===== src/rtl/odd_parity_frame_ctrl_pkg.sv =====
// odd_parity_pkg: shared FSM state encoding and default sizing for the odd-parity frame controller
package odd_parity_pkg;
  typedef enum logic [1:0] {IDLE = 2'd0, RECV = 2'd1, DONE = 2'd2} state_e;
  localparam int DATA_W_DEF = 4;
  localparam int FRAME_LEN_DEF = 8;
endpackage


===== src/rtl/odd_parity_frame_ctrl_if.sv =====
// odd_parity_frame_ctrl_if: valid/ready word bus carrying a data word and its odd-parity bit
interface odd_parity_frame_ctrl_if #(parameter int DATA_W = odd_parity_pkg::DATA_W_DEF);
  logic              in_valid;
  logic              in_ready;
  logic [DATA_W-1:0] in_data;
  logic              in_par;
  modport master (output in_valid, in_data, in_par, input in_ready);
  modport slave (input in_valid, in_data, in_par, output in_ready);
endinterface


===== src/rtl/odd_parity_frame_ctrl_word_chk.sv =====
// odd_parity_word_chk: a word is good when data plus parity hold an odd number of ones
module odd_parity_word_chk #(parameter int DATA_W = odd_parity_pkg::DATA_W_DEF) (
  input  logic [DATA_W-1:0] data_i,
  input  logic              par_i,
  output logic              good_o
);
  assign good_o = ^{data_i, par_i};
endmodule


===== src/rtl/odd_parity_frame_ctrl.sv =====
// odd_parity_frame_ctrl: checks odd parity across a FRAME_LEN-word frame and reports error count/first index
// ODD_PARITY_STICKY_ERR_EN adds clr_err input and err_sticky output latching any bad frame.
module odd_parity_frame_ctrl
  import odd_parity_pkg::*;
#(
  parameter int DATA_W = DATA_W_DEF,
  parameter int FRAME_LEN = FRAME_LEN_DEF,
  localparam int IDX_W = $clog2(FRAME_LEN),
  localparam int CNT_W = $clog2(FRAME_LEN + 1)
) (
  input  logic                  clk,
  input  logic                  rst_n,
  input  logic                  start,
  odd_parity_frame_ctrl_if.slave bus,
  output logic                  busy,
  output logic                  done,
  output logic                  frame_ok,
  output logic [CNT_W-1:0]      err_cnt,
`ifdef ODD_PARITY_STICKY_ERR_EN
  input  logic                  clr_err,
  output logic                  err_sticky,
`endif
  output logic [IDX_W-1:0]      first_err_idx
);
  state_e           state_q;
  logic             in_ready_q, busy_q, done_q, frame_ok_q;
  logic [IDX_W-1:0] cnt_q, first_err_q;
  logic [CNT_W-1:0] err_cnt_q, err_cnt_d;
  logic             good, xfer, last;

  odd_parity_word_chk #(.DATA_W(DATA_W)) u_chk (
    .data_i (bus.in_data),
    .par_i  (bus.in_par),
    .good_o (good)
  );

  assign xfer = bus.in_valid && in_ready_q;
  assign last = cnt_q == IDX_W'(FRAME_LEN - 1);
  assign err_cnt_d = err_cnt_q + CNT_W'(xfer && !good);

  always_ff @(posedge clk or negedge rst_n) begin
    if (!rst_n) begin
      state_q     <= IDLE;
      in_ready_q  <= 1'b0;
      busy_q      <= 1'b0;
      done_q      <= 1'b0;
      frame_ok_q  <= 1'b0;
      cnt_q       <= '0;
      err_cnt_q   <= '0;
      first_err_q <= '0;
    end else begin
      done_q <= 1'b0;
      case (state_q)
        IDLE: if (start) begin
          state_q     <= RECV;
          in_ready_q  <= 1'b1;
          busy_q      <= 1'b1;
          frame_ok_q  <= 1'b0;
          cnt_q       <= '0;
          err_cnt_q   <= '0;
          first_err_q <= '0;
        end
        RECV: if (xfer) begin
          cnt_q     <= cnt_q + IDX_W'(1);
          err_cnt_q <= err_cnt_d;
          if (!good && err_cnt_q == '0) first_err_q <= cnt_q;
          // frame_ok is judged on the count that already includes this final word
          if (last) begin
            state_q    <= DONE;
            in_ready_q <= 1'b0;
            done_q     <= 1'b1;
            frame_ok_q <= err_cnt_d == '0;
          end
        end
        DONE: begin
          state_q <= IDLE;
          busy_q  <= 1'b0;
        end
        default: begin
          state_q    <= IDLE;
          in_ready_q <= 1'b0;
          busy_q     <= 1'b0;
        end
      endcase
    end
  end

`ifdef ODD_PARITY_STICKY_ERR_EN
  logic err_sticky_q;
  always_ff @(posedge clk or negedge rst_n) begin
    if (!rst_n) err_sticky_q <= 1'b0;
    else if (state_q == DONE && !frame_ok_q) err_sticky_q <= 1'b1;
    else if (clr_err) err_sticky_q <= 1'b0;
  end
  assign err_sticky = err_sticky_q;
`endif

  assign bus.in_ready  = in_ready_q;
  assign busy          = busy_q;
  assign done          = done_q;
  assign frame_ok      = frame_ok_q;
  assign err_cnt       = err_cnt_q;
  assign first_err_idx = first_err_q;
endmodule

===== src/flat_wrapper.sv =====
// flat-port wrapper written by rule: the top's interface ports become plain ports
module odd_parity_frame_ctrl_flat import odd_parity_pkg::*;
#(
  parameter int DATA_W = DATA_W_DEF,
  parameter int FRAME_LEN = FRAME_LEN_DEF,
  localparam int IDX_W = $clog2(FRAME_LEN),
  localparam int CNT_W = $clog2(FRAME_LEN + 1)
)
  (clk, rst_n, start, busy, done, frame_ok, err_cnt, first_err_idx, bus_in_valid, bus_in_data, bus_in_par, bus_in_ready);
  odd_parity_frame_ctrl_if #(.DATA_W(DATA_W)) bus_i ();
  input  logic clk;
  input  logic rst_n;
  input  logic start;
  output logic busy;
  output logic done;
  output logic frame_ok;
  output logic [CNT_W-1:0] err_cnt;
  output logic [IDX_W-1:0] first_err_idx;
  input wire logic [$bits(bus_i.in_valid)-1:0] bus_in_valid;
  input wire logic [$bits(bus_i.in_data)-1:0] bus_in_data;
  input wire logic [$bits(bus_i.in_par)-1:0] bus_in_par;
  output wire logic [$bits(bus_i.in_ready)-1:0] bus_in_ready;
  assign bus_i.in_valid = bus_in_valid;
  assign bus_i.in_data = bus_in_data;
  assign bus_i.in_par = bus_in_par;
  assign bus_in_ready = bus_i.in_ready;
  odd_parity_frame_ctrl #(.DATA_W(DATA_W), .FRAME_LEN(FRAME_LEN)) u_core (.clk(clk), .rst_n(rst_n), .start(start), .bus(bus_i), .busy(busy), .done(done), .frame_ok(frame_ok), .err_cnt(err_cnt), .first_err_idx(first_err_idx));
endmodule

===== config.mk =====
export PLATFORM = asap7
export DESIGN_NAME = odd_parity_frame_ctrl_flat
export DESIGN_NICKNAME = d
export VERILOG_FILES = /design/src/rtl/odd_parity_frame_ctrl_pkg.sv /design/src/rtl/odd_parity_frame_ctrl_if.sv /design/src/rtl/odd_parity_frame_ctrl_word_chk.sv /design/src/rtl/odd_parity_frame_ctrl.sv /design/src/flat_wrapper.sv
export SDC_FILE = /design/constraint.sdc
export NUM_CORES = 1
export LEC_CHECK = 0
export BUFFER_PORTS_ARGS = -buffer_cell BUFx2_ASAP7_75t_R
export CAP_MARGIN = 20
export CORE_ASPECT_RATIO = 1.1
export CORE_MARGIN = 1
export CORE_UTILIZATION = 55
export CORNER = WC
export DETAILED_ROUTE_END_ITERATION = 10
export PLACE_DENSITY = 0.77
export SETUP_SLACK_MARGIN = 30.0
export SYNTH_ARGS = -nofsm -noshare
export SYNTH_HDL_FRONTEND = slang
export SYNTH_HIERARCHICAL = 1
export SYNTH_MINIMUM_KEEP_SIZE = 0
export SYNTH_SLANG_ARGS = --single-unit

===== constraint.sdc =====
# times in ps, capacitances in fF
create_clock -name clk -period 390 [get_ports clk]
set_input_delay 19.5 -clock clk [delete_from_list [all_inputs] [get_ports clk]]
set_output_delay 19.5 -clock clk [all_outputs]
set_load 0.5 [all_outputs]

# == After elaboration in Yosys (flattened, before gate mapping) ==
# Index checks and enable logic that the tools add are counted.
# classes
eq_ne,7
n_reduce_logical,15
bitwise,2
addsub,2
mux,25
# ops
op,count
3-bit 2-to-1 mux,4
3-bit one-hot mux with 2 select lines,2
4-bit AND reduction,3
1-bit 2-to-1 mux,9
4-bit logical NOT,2
4-bit 2-to-1 mux,2
4-bit one-hot mux with 2 select lines,1
2-bit 2-to-1 mux,3
2-bit by 1-bit inequality test with 1-bit output (second input constant),3
3-bit AND reduction,2
5-bit XOR reduction,1
4-bit by 1-bit adder with 4-bit output,1
1-bit one-hot mux with 2 select lines,2
2-bit one-hot mux with 2 select lines,1
3-bit by 1-bit adder with 3-bit output (second input constant),1
3-bit equality test (second input constant),1
1-bit logical AND,3
1-bit one-hot mux with 3 select lines,1
2-bit by 1-bit equality test with 1-bit output (second input constant),1
2-bit equality test (second input constant),1
2-bit logical NOT,1
2-bit inequality test (second input constant),1
1-bit NOT,2
2-bit AND reduction,1
2 further kinds,2
# word_totals
word_cells,59
out_inout_bits,11
ff_bits,16

# == Longest topological paths before layout ==
# Gate-level depths: netlist (run 1).
# logic_depth
ltp_word,8
depth_mapped,7
mapped_depth_nobuf,7

# == Modules after synthesis ==
# Netlist (run 1), hierarchy kept.
# by_module_without_submodules
mod,area_per_inst_um2,cells_per_inst,instances,seq_area_each_um2
odd_parity_frame_ctrl,14.157,103,1,6.065
odd_parity_word_chk,0.671,4,1,0.000

# == Worst setup path before layout (run 1) ==
# No wires, ideal clock.
# synth_path
kind,in2reg
from,input bus_in_data[3]
to,register u_core.frame_ok_q (netlist: u_core/frame_ok)
stages,7
setup_ps,38.8
required_time_ps,351.2
slack_ps,18.5
arrival_ps,332.7
path_cell_list,XNOR2x2 > XNOR2x1 > XNOR2x1 > OR3x1 > OR4x2 > OA22x2 > OAI22x1
# synth_via
elab_chain_cells,8
# synth_rtl
element,line,text
from (decl),flat_wrapper.sv:20,input wire logic [$bits(bus_i.in_data)-1:0] bus_in_data;
5-bit XOR reduction,odd_parity_frame_ctrl_word_chk.sv:7,"assign good_o = ^{data_i, par_i};"
net u_core.good,odd_parity_frame_ctrl.sv:29,"logic good, xfer, last;"
1-bit logical NOT,odd_parity_frame_ctrl.sv:39,assign err_cnt_d = err_cnt_q + CNT_W'(xfer && !good);
1-bit logical AND,odd_parity_frame_ctrl.sv:39,
4-bit by 1-bit adder with 4-bit output,odd_parity_frame_ctrl.sv:39,
4-bit logical NOT,odd_parity_frame_ctrl.sv:72,frame_ok_q <= err_cnt_d == '0;
1-bit 2-to-1 mux,odd_parity_frame_ctrl.sv:68,if (last) begin
1-bit 2-to-1 mux,odd_parity_frame_ctrl.sv:63,RECV: if (xfer) begin
1-bit one-hot mux with 2 select lines,odd_parity_frame_ctrl.sv:53,case (state_q)
to (signal assigned),odd_parity_frame_ctrl.sv:47,frame_ok_q <= 1'b0;
to (signal assigned),odd_parity_frame_ctrl.sv:58,frame_ok_q <= 1'b0;
to (signal assigned),odd_parity_frame_ctrl.sv:72,
to (decl),odd_parity_frame_ctrl.sv:26,"logic in_ready_q, busy_q, done_q, frame_ok_q;"
# The timed path passes the listed nets, and every way through them passes these cells. The select of a mux whose other input is x is not followed.
# A chain may end at the register's enable or synchronous reset.

# == Final worst setup path (run 1) ==
# layout_path
from,register u_core.state_q[0]
to,register u_core.cnt_q[1]
# layout_via
elab_chain_cells,3
word_cells_on_any_way,7
classes_between,eq/ne (3); mux (1); reduce/logical (3)
# layout_rtl
element,line,text
from (decl),odd_parity_frame_ctrl.sv:25,state_e state_q;
from (signal assigned),odd_parity_frame_ctrl.sv:43,state_q <= IDLE;
from (signal assigned),odd_parity_frame_ctrl.sv:55,state_q <= RECV;
from (signal assigned),odd_parity_frame_ctrl.sv:69,state_q <= DONE;
2-bit by 1-bit equality test with 1-bit output / 2-bit logical NOT (equally long branches),odd_parity_frame_ctrl.sv:53,
"2-bit by 1-bit inequality test with 1-bit output (no source line), or another cell as far along",--,
3-bit AND reduction (no source line),--,
to (signal assigned),odd_parity_frame_ctrl.sv:64,cnt_q <= cnt_q + IDX_W'(1);
to (decl),odd_parity_frame_ctrl.sv:27,"logic [IDX_W-1:0] cnt_q, first_err_q;"
# Several ways; a longest one is shown, not always the timed one.

==> results of run 1 <==
cell families (layout without fill, tap and decap cells):
group,after synthesis,count (layout),synth area share [%]
and+or+nand+nor,27,27,17.3
xor gates and xnor gates,4,4,4.52
other,1,16,0.295
buffers and inverters,24,56,8.95
AOI/OAI and AO/OA,35,35,28.0
DFF,16,16,40.9
state kept, by name, indices dropped and copies added (netlist names):
register	cells
u_core/bus.in_ready	1
u_core/first_err_idx	3
u_core/done	1
u_core/state_q	2
u_core/frame_ok	1
u_core/busy	1
u_core/err_cnt	4
u_core/cnt_q	3
metal layers:
metal  up-vias  routed length [microns]
M5           0                        9
M3          83                      137
M7           -                        0
M1         448                        -
M6           0                        0
M2         622                       91
M4          13                       26
final timing paths:
path / end / slack, ps / cells after the start
hold / removal: u_core/err_cnt[3]$_DFFE_PN0P_ / 4 / 3
min in group clk: u_core/state_q[0]$_DFFE_PN0P_ / 26 / 3
setup / recovery: u_core/cnt_q[1]$_DFFE_PN0P_ / 34 / 4
max in group asynchronous: u_core/busy$_DFFE_PN0P_ / 354 / 3
hold reg to reg: u_core/frame_ok$_DFFE_PN0P_ / 86 / 1
setup reg to reg: u_core/cnt_q[1]$_DFFE_PN0P_ / 34 / 4
metrics by stage:
step                      std cells  cell area, sq um  util, %  worst slack [ps]
final                           192              19.0     75.2              33.6
after CTS                       189              18.6     73.9              32.9
after floorplan                 122              15.5        -              19.5
after global routing            192              19.0     75.2              27.5
after detailed placement        182              18.1     71.8              2.31
after global placement          182              18.1     71.8              7.58
power by group:
| part | switching (uW) | internal (uW) | leakage [uW] |
|---|---|---|---|
| Sequential | 12.1 | 56.0 | 0.0352 |
| Clock | 10.9 | 6.21 | 0.00283 |
| Combinational | 60.0 | 67.2 | 0.152 |
| Total | 83.0 | 129 | 0.190 |
worst reg2reg max path, delay by kind of cell, from the launching register on:
kind                   cells  stage delay, ps
buffers and inverters      1              44
and+or+nand+nor            2             147
AOI/OAI and AO/OA          1              17
DFF                        1             126
cell usage in the layout (no fill, tap or decap), types with 2 or more instances in the layout:
master and count:
AND2x2 3, AND3x1 4, AND4x2 2, AO21x1 8, AO31x2 3, AOI21x1 2
BUFx2 35, DFFASRHQNx1 16, INVx1 17, INVx2 2, NAND2x1 2, NOR2x1 2
OA211x2 8, OA21x2 7, OAI21x1 4, OR3x1 6, OR4x1 2, OR4x2 2
TIEHIx1 16, XNOR2x1 2, XNOR2x2 2
what timing repair did:
action,4_1_cts,5_1_grt
hold buffers,2,1
pin swaps,1,1
setup buffers,2,2
endpoints found under the hold margin,16,1
setup endpoints to repair,6,6
gates cloned,0,0
resized for setup,0,1
layout make-up:
type | count | area, sq um | area share, %
multi-input cells | 66 | 7.45 | 39.3
flip-flops and latches | 16 | 6.07 | 32.0
repair buffers | 33 | 2.48 | 13.1
well taps | 38 | 1.11 | 5.84
inverters | 20 | 0.948 | 5.00
tie cells | 16 | 0.700 | 3.69
clock buffers | 3 | 0.219 | 1.15
==> results.sh, run 1 <==
export IMPL_final_period_utilization_pct=91.4
export IMPL_clk_pin_slew_ps=41
export IMPL_cpMaxStageDelayCell="DFFASRHQNx1"
export IMPL_overflow=0
export IMPL_yosys_top_cells_area="DFFASRHQNx1, OA211x2, INVx1"
export IMPL_synth_top_cell_by_area="DFFASRHQNx1"
export IMPL_synth_seq_area_share_pct=40.9
export IMPL_grt_max_degree=17
export IMPL_drive_gt1_share_pct=44.8
export IMPL_max_freq_ghz=2.81
export IMPL_remaining_drc_errors=0
export IMPL_holdCritPathClass="in2async"
export IMPL_gp_congestion=0.485
export IMPL_crit_buf_inv=1
export IMPL_fin_nets=165
export IMPL_cp_cell_sequence="OR4x2 > BUFx6f > OAI21x1 > AND3x1"
export IMPL_critical_path_class="reg2reg"
export IMPL_ant_nets=0
export IMPL_avgSynthCellArea_sq_um=0.139
export IMPL_synthCells=107
export IMPL_clockBufferDepth=2
export IMPL_detailed_place_hpwl_microns=212
export IMPL_die_w_microns=6.95
export IMPL_antenna_cells=0
export IMPL_finalMaxSlewViolations=0
export IMPL_yosysTopAreaCellShare_pct=40.9
export IMPL_max_slew_margin_pct=68.1
export IMPL_fin_crit_ps=356
export IMPL_ys_ff_latch=16
export IMPL_maxCapViolations=0
export IMPL_syn_area_sq_um=14.8
export IMPL_dr_pass1_iters=2
export IMPL_syn_to_final_growth_pct=27.9
export IMPL_cts_sinks=16
export IMPL_grt_pass1_wl_microns=438
export IMPL_max_stage_delay_ps=126
export IMPL_m4_usage_pct=2.53
export IMPL_clk_latency_ps=63
export IMPL_grt_pass1_vias=1043
export IMPL_cts_htree_levels=1
export IMPL_total_power_uw=213
export IMPL_setup_viol_count_final=0
export IMPL_port_buffers=19
export IMPL_nFillCells=151
export IMPL_grt_util_m3_pct=13.5
export IMPL_viasPerCell=6.07
export IMPL_synthFlopType="DFFASRHQNx1"
export IMPL_track_usage_pct=6.45
export IMPL_cp_start_kind="flop"
export IMPL_cp_required_ps=431
export IMPL_rsz0062_at_grt="yes"
export IMPL_row_count=19
export IMPL_leakagePower_uw=0.190
export IMPL_num_io_pins=20
export IMPL_finalSetupTns_ps=0
export IMPL_status="finished clean"
export IMPL_cp_end_kind="flop"
export IMPL_ys_types=30
export IMPL_yosys_top_cells_count="INVx1, DFFASRHQNx1, AO21x1, OA211x2, OA21x2"
export IMPL_die_h_microns=7.45
export IMPL_cp_top_family="simple AND/OR/NAND/NOR gates"
export IMPL_start_util_pct=58.8
export IMPL_drt_iter0_drc=39
export IMPL_cts_tree="done"
export IMPL_clockRootBuffer="BUFx2"
export IMPL_powerDensity_nw_per_um2=11200
export IMPL_yosysWarnings=34
export IMPL_async_flop_share_pct=100
export IMPL_grt_m2_usage_pct=13.3
export IMPL_design_core_area_sq_um=25.2
export IMPL_wl_microns=265
export IMPL_crit_path_start="u_core/state_q[0]$_DFFE_PN0P_"
export IMPL_die_area_sq_um=51.7
export IMPL_worst_pin_slew_ps=102
export IMPL_finalClockSkew_ps=5.00
export IMPL_vias=1166
export IMPL_r2r_start="u_core/state_q[0]$_DFFE_PN0P_"
export IMPL_routedWlPerCell_microns=1.38
export IMPL_yosysMostFrequentCell="INVx1"
export IMPL_grt_busiest_layer="M3"
export IMPL_cp_arrival_ps=397
export IMPL_critPathMaxFanout=13
export IMPL_ir_worst_vdd_mv=5.33
export IMPL_holdWs_ps=4.06
export IMPL_cts_buffers=3
export IMPL_hold_viol_final=0
Power figures use the tool's default switching activity.
==> run 2: changes to the inputs <==
Settings changed: CAP_MARGIN 20 to unset, CORE_MARGIN 1 to unset, CORE_UTILIZATION 55 to 50, PLACE_DENSITY 0.77 to 0.73.
Clock period 390 ps to 287 ps, I/O delays scaled along.
==> results.sh, run 2 (synthesis results as in run 1) <==
export IMPL_status="finished, violations left"
export IMPL_violations="negative setup slack"
export IMPL_clockRootBuffer="BUFx2"
export IMPL_die_h_microns=7.71
export IMPL_maxCapViolations=0
export IMPL_grt_pass1_vias=1188
export IMPL_largest_register_ffs=4
export IMPL_final_cell_mix="BUFx2, BUFx3, DFFASRHQNx1, TIEHIx1, INVx1"
export IMPL_detailed_place_hpwl_microns=237
export IMPL_cts_sinks=16
export IMPL_max_stage_delay_ps=115
export IMPL_worst_pin_slew_ps=110
export IMPL_syn_to_final_growth_pct=48.5
export IMPL_p_seq_share_pct=24.9
export IMPL_wl_m3_microns=177
export IMPL_cp_start_kind="flop"
export IMPL_final_period_utilization_pct=120
export IMPL_antenna_cells=0
export IMPL_powerDensity_nw_per_um2=16200
export IMPL_wl_microns=328
export IMPL_rsz0062_at_grt="yes"
export IMPL_clkPwrFrac_pct=6.7
export IMPL_num_io_pins=20
export IMPL_fin_crit_ps=346
export IMPL_leakagePower_uw=0.265
export IMPL_p_sw_share_pct=37.1
export IMPL_p_comb_share_pct=68.4
export IMPL_port_buffers=19
export IMPL_cp_end_kind="flop"
export IMPL_drt_iter0_drc=61
export IMPL_worst_slack_ps=-58.6
export IMPL_critical_path_class="reg2reg"
export IMPL_mostFrequentLayoutCell="BUFx2"
export IMPL_routedWlPerCell_microns=1.47
export IMPL_die_area_sq_um=55.5
export IMPL_grt_pass1_wl_microns=545
export IMPL_clk_pin_slew_ps=41
export IMPL_cp_depth=5
export IMPL_finalSetupTns_ps=-672
export IMPL_nFillCells=137
export IMPL_dr_pass1_iters=2
export IMPL_multi_input_area_sq_um=7.57
export IMPL_fin_nets=194
export IMPL_finalClockSkew_ps=5.29
export IMPL_overflow=0
export IMPL_holdCritPathClass="in2async"
export IMPL_switchingPower_uw=132
export IMPL_remaining_drc_errors=0
export IMPL_max_slew_margin_pct=65.5
export IMPL_grt_max_degree=17
export IMPL_setup_viol_count_final=15
export IMPL_clockBufferDepth=2
export IMPL_cts_buffers=3
export IMPL_wl_m4_microns=31
export IMPL_seq_area_sq_um=6.07
export IMPL_cp_cell_sequence="BUFx3 > INVx3 > AND4x2 > AND5x1 > AO21x1"
export IMPL_post_dp_cell_area_sq_um=19.9
export IMPL_internal_power_uw=223
export IMPL_cp_top_family="simple AND/OR/NAND/NOR gates"
export IMPL_row_count=20
export IMPL_vias=1313
export IMPL_rr_worst_depth=5
export IMPL_gp_congestion=0.507
export IMPL_clk_latency_ps=63
export IMPL_final_cell_area_sq_um=22.0
export IMPL_crit_buf_inv=2
export IMPL_finalMaxSlewViolations=0
export IMPL_start_util_pct=53.5
export IMPL_critPathMaxFanout=4
export IMPL_cts_htree_levels=1
export IMPL_drive_gt1_share_pct=55.2
export IMPL_cp_arrival_ps=387
export IMPL_cts_tree="done"
export IMPL_track_usage_pct=7.72
export IMPL_design_core_area_sq_um=27.7
export IMPL_max_freq_ghz=2.89
export IMPL_utilization_pct=79.5
export IMPL_ant_nets=0
export IMPL_cp_required_ps=328
export IMPL_cpMaxStageDelayCell="DFFASRHQNx1"
export IMPL_die_w_microns=7.19
export IMPL_ir_worst_vdd_mv=9.14
export IMPL_hold_viol_final=0
export IMPL_m2_length_microns=109
export IMPL_viasPerCell=5.89
==> run 2: cell types whose count changed in the layout (fill, tap and decap cells not counted) <==
cell,delta
BUFx2,+7
AND2x4,+2
INVx1,-3
BUFx3,+16
AND2x2,-2
INVx3,+3
BUFx6f,+6
==> run 2: timing repair <==
action                     in CTS  in global routing
resized for setup              31                  4
setup buffers                   5                  4
pin swaps                       7                  4
cloned                          1                  0
hold endpoints to repair       17                  1
setup endpoints to repair      20                 20
hold buffers                    3                  1
==> run 2: layer usage <==
metal  share of wire (%)  up-vias  track usage [%]
M4                   9.5       10             2.60
M5                   3.0        0             2.15
M6                     0        0                0
M7                     0        -                0
M1                     -      507                -
M2                    33      715             15.1
M3                    54       81             17.4
==> run 2: area by class of cell <==
class,count,area share [%]
sequential,16,27.5
tap,40,5.30
multi-input combinational,66,34.4
timing repair buffer,62,23.9
inverter,20,4.70
tie,16,3.18
clock buffer,3,0.993
==> run 2: path summary, 6_finish.rpt <==
kind                                                    start                             to  slack, ps
worst max-delay path            u_core/state_q[0]$_DFFE_PN0P_    u_core/cnt_q[2]$_DFFE_PN0P_        -59
worst min-delay path                                    rst_n    u_core/cnt_q[2]$_DFFE_PN0P_         23
worst max register to register  u_core/state_q[0]$_DFFE_PN0P_    u_core/cnt_q[2]$_DFFE_PN0P_        -59
worst min register to register    u_core/frame_ok$_DFFE_PN0P_    u_core/frame_ok$_DFFE_PN0P_         90
max in group asynchronous                               rst_n    u_core/cnt_q[1]$_DFFE_PN0P_        230
min in group clk                                        start  u_core/state_q[0]$_DFFE_PN0P_         23
==> run 2: metrics by stage <==
| step | std cells | hold WS [ps] | total power, uW | worst slack [ps] |
|---|---|---|---|---|
| detailed placement | 206 | 35.7 | 289 | -95.4 |
| floorplan | 122 | -13.9 | 225 | -81.6 |
| finish | 223 | 22.9 | 356 | -58.6 |
| CTS | 218 | 1.14 | 344 | -53.1 |
| global route | 223 | 19.5 | 368 | -63.7 |
| global placement | 206 | 35.2 | 286 | -89.1 |
==> run 2: worst reg2reg max path: cells and delay by family, from the launching register on <==
kind | cells | stage delay [ps]
simple gates | 2 | 122
flops | 1 | 115
buf+inv | 2 | 59
compound gates | 1 | 28
==> run 2: power by group through the flow <==
stage,sequential (uW),clock (uW),combinational [uW]
final,88.5,23.9,243
after global routing,89.4,25.3,253
after CTS,88.5,23.8,232
after detailed placement,90.3,0,199
after global placement,90.3,0,195
after floorplan,96.7,0,129
==> run 3: changes to the inputs <==
Settings changed: BUFFER_PORTS_ARGS -buffer_cell BUFx2_ASAP7_75t_R to -buffer_cell BUFx4_ASAP7_75t_R, CORE_UTILIZATION 50 to 43, PLACE_DENSITY 0.73 to 0.65.
==> results.sh, run 3 (synthesis results as in run 1) <==
export IMPL_wl_microns=339
export IMPL_cp_cell_sequence="OR4x2 > BUFx6f > OA211x2 > OAI21x1"
export IMPL_finalMaxSlewViolations=0
export IMPL_grt_pass1_vias=1253
export IMPL_clk_pin_slew_ps=46
export IMPL_max_stage_delay_ps=118
export IMPL_dr_pass1_iters=2
export IMPL_leakagePower_uw=0.293
export IMPL_antenna_cells=0
export IMPL_cts_buffers=3
export IMPL_max_freq_ghz=2.88
export IMPL_critPathMaxFanout=4
export IMPL_maxCapViolations=0
export IMPL_critical_path_class="reg2reg"
export IMPL_holdCritPathClass="in2async"
export IMPL_cp_top_family="flip-flops"
export IMPL_vias=1321
export IMPL_crit_buf_inv=1
export IMPL_grt_max_degree=17
export IMPL_design_core_area_sq_um=33.0
export IMPL_port_buffers=19
export IMPL_fin_crit_ps=348
export IMPL_instances_no_fill=228
export IMPL_syn_to_final_growth_pct=55.3
export IMPL_holdWs_ps=6.89
export IMPL_pre_cts_slack_ps=-104
export IMPL_cts_sinks=16
export IMPL_overflow=0
export IMPL_die_area_sq_um=62.0
export IMPL_r2r_slack_ps=-61
export IMPL_largest_register_ffs=4
export IMPL_final_cell_area_sq_um=23.0
export IMPL_rsz0062_at_grt="yes"
export IMPL_cp_end_kind="flop"
export IMPL_clkPwrFrac_pct=9.1
export IMPL_die_w_microns=7.60
export IMPL_num_io_pins=20
export IMPL_viasPerCell=5.79
export IMPL_cts_htree_levels=1
export IMPL_max_slew_margin_pct=65.8
export IMPL_post_dp_cell_area_sq_um=20.6
export IMPL_violations="negative setup slack"
export IMPL_finalSetupTns_ps=-688
export IMPL_drive_gt1_share_pct=56.0
export IMPL_finalClockSkew_ps=5.43
export IMPL_mostFrequentLayoutCell="BUFx2"
export IMPL_dp_cells=209
export IMPL_routedWlPerCell_microns=1.49
export IMPL_cp_start_kind="flop"
export IMPL_worst_pin_slew_ps=110
export IMPL_cp_arrival_ps=386
export IMPL_drt_iter0_drc=11
export IMPL_track_usage_pct=6.85
export IMPL_cts_tree="done"
export IMPL_final_cell_mix="BUFx2, DFFASRHQNx1, TIEHIx1"
export IMPL_fin_nets=194
export IMPL_p_comb_share_pct=67.5
export IMPL_remaining_drc_errors=0
export IMPL_internal_power_uw=243
export IMPL_status="finished, violations left"
export IMPL_grt_pass1_wl_microns=550
export IMPL_start_util_pct=44.9
export IMPL_switchingPower_uw=134
export IMPL_cpMaxStageDelayCell="DFFASRHQNx1"
export IMPL_clockBufferDepth=2
export IMPL_cp_required_ps=325
export IMPL_p_seq_share_pct=23.4
export IMPL_worst_slack_ps=-60.6
export IMPL_clockRootBuffer="BUFx2"
export IMPL_r2r_start="u_core/state_q[0]$_DFFE_PN0P_"
export IMPL_powerDensity_nw_per_um2=16400
export IMPL_crit_path_start="u_core/state_q[0]$_DFFE_PN0P_"
export IMPL_hold_viol_final=0
export IMPL_setup_viol_count_final=17
export IMPL_p_sw_share_pct=35.5
export IMPL_detailed_place_hpwl_microns=247
export IMPL_ir_worst_vdd_mv=11.0
export IMPL_gp_congestion=0.485
export IMPL_clk_latency_ps=65
export IMPL_ant_nets=0
export IMPL_final_period_utilization_pct=121
export IMPL_die_h_microns=8.16
export IMPL_row_count=22
## run 3: cell types whose count changed in the layout (fill, tap and decap cells not counted)
cell / change
AND2x2: +1
AND2x4: -1
BUFx2: -13
BUFx3: -7
BUFx4: +13
BUFx4f: +1
BUFx6f: +6
BUFx8: +1
INVx1: -1
INVx2: +1
## run 3: worst reg2reg max path: cells and delay by family, from the launching register on
family,cells,stage delay (ps)
DFF,1,118
and+or+nand+nor,1,95
AOI/OAI and AO/OA,2,70
buffers and inverters,1,38
## run 3: per-layer routing
metal / global-route usage (%) / wire (microns)
M2: 14.1 / 123
M3: 14.5 / 177
M4: 2.45 / 26
M5: 2.22 / 11
M6: 0 / 0
M7: 0 / 0
## run 3: final cells by class
type                    instances  area [sq um]
clock buffers                   4         0.394
fillers                       171          10.0
inverters                      20          1.05
multi-input cells              66          7.51
flip-flops and latches         16          6.07
well taps                      44          1.28
tie cells                      16         0.700
repair buffers                 62          6.02
## run 3: timing repair
| item | in CTS | in global routing |
|---|---|---|
| gates resized for setup | 31 | 1 |
| setup buffers | 10 | 1 |
| gates cloned | 1 | 0 |
| hold endpoints to repair | 16 | 1 |
| hold buffers | 2 | 1 |
| setup endpoints to repair | 21 | 21 |
| pin swaps | 10 | 5 |
## run 3: final timing paths
kind                                                        to  cells after the start
setup / recovery                 u_core/err_cnt[0]$_DFFE_PN0P_                      4
hold / removal             u_core/first_err_idx[2]$_DFFE_PN0P_                      3
setup reg to reg                 u_core/err_cnt[0]$_DFFE_PN0P_                      4
hold reg to reg                    u_core/frame_ok$_DFFE_PN0P_                      1
max in group asynchronous        u_core/err_cnt[1]$_DFFE_PN0P_                      3
min in group clk                 u_core/state_q[0]$_DFFE_PN0P_                      3
## run 3: power groups by stage
stage          Sequential, uW  Combinational [uW]  Clock [uW]
2_1_floorplan            96.7                 129           0
3_3_place_gp             90.1                 206           0
3_5_place_dp             90.3                 208           0
4_1_cts                  88.0                 251        34.7
5_1_grt                  89.6                 264        36.6
6_report                 88.2                 255        34.4
## run 3: metrics by stage
| step | total power [uW] | util (%) |
|---|---|---|
| after global routing | 391 | 69.7 |
| after floorplan | 225 | - |
| final | 378 | 69.7 |
| after global placement | 296 | 62.3 |
| after detailed placement | 299 | 62.3 |
| after CTS | 374 | 69.2 |
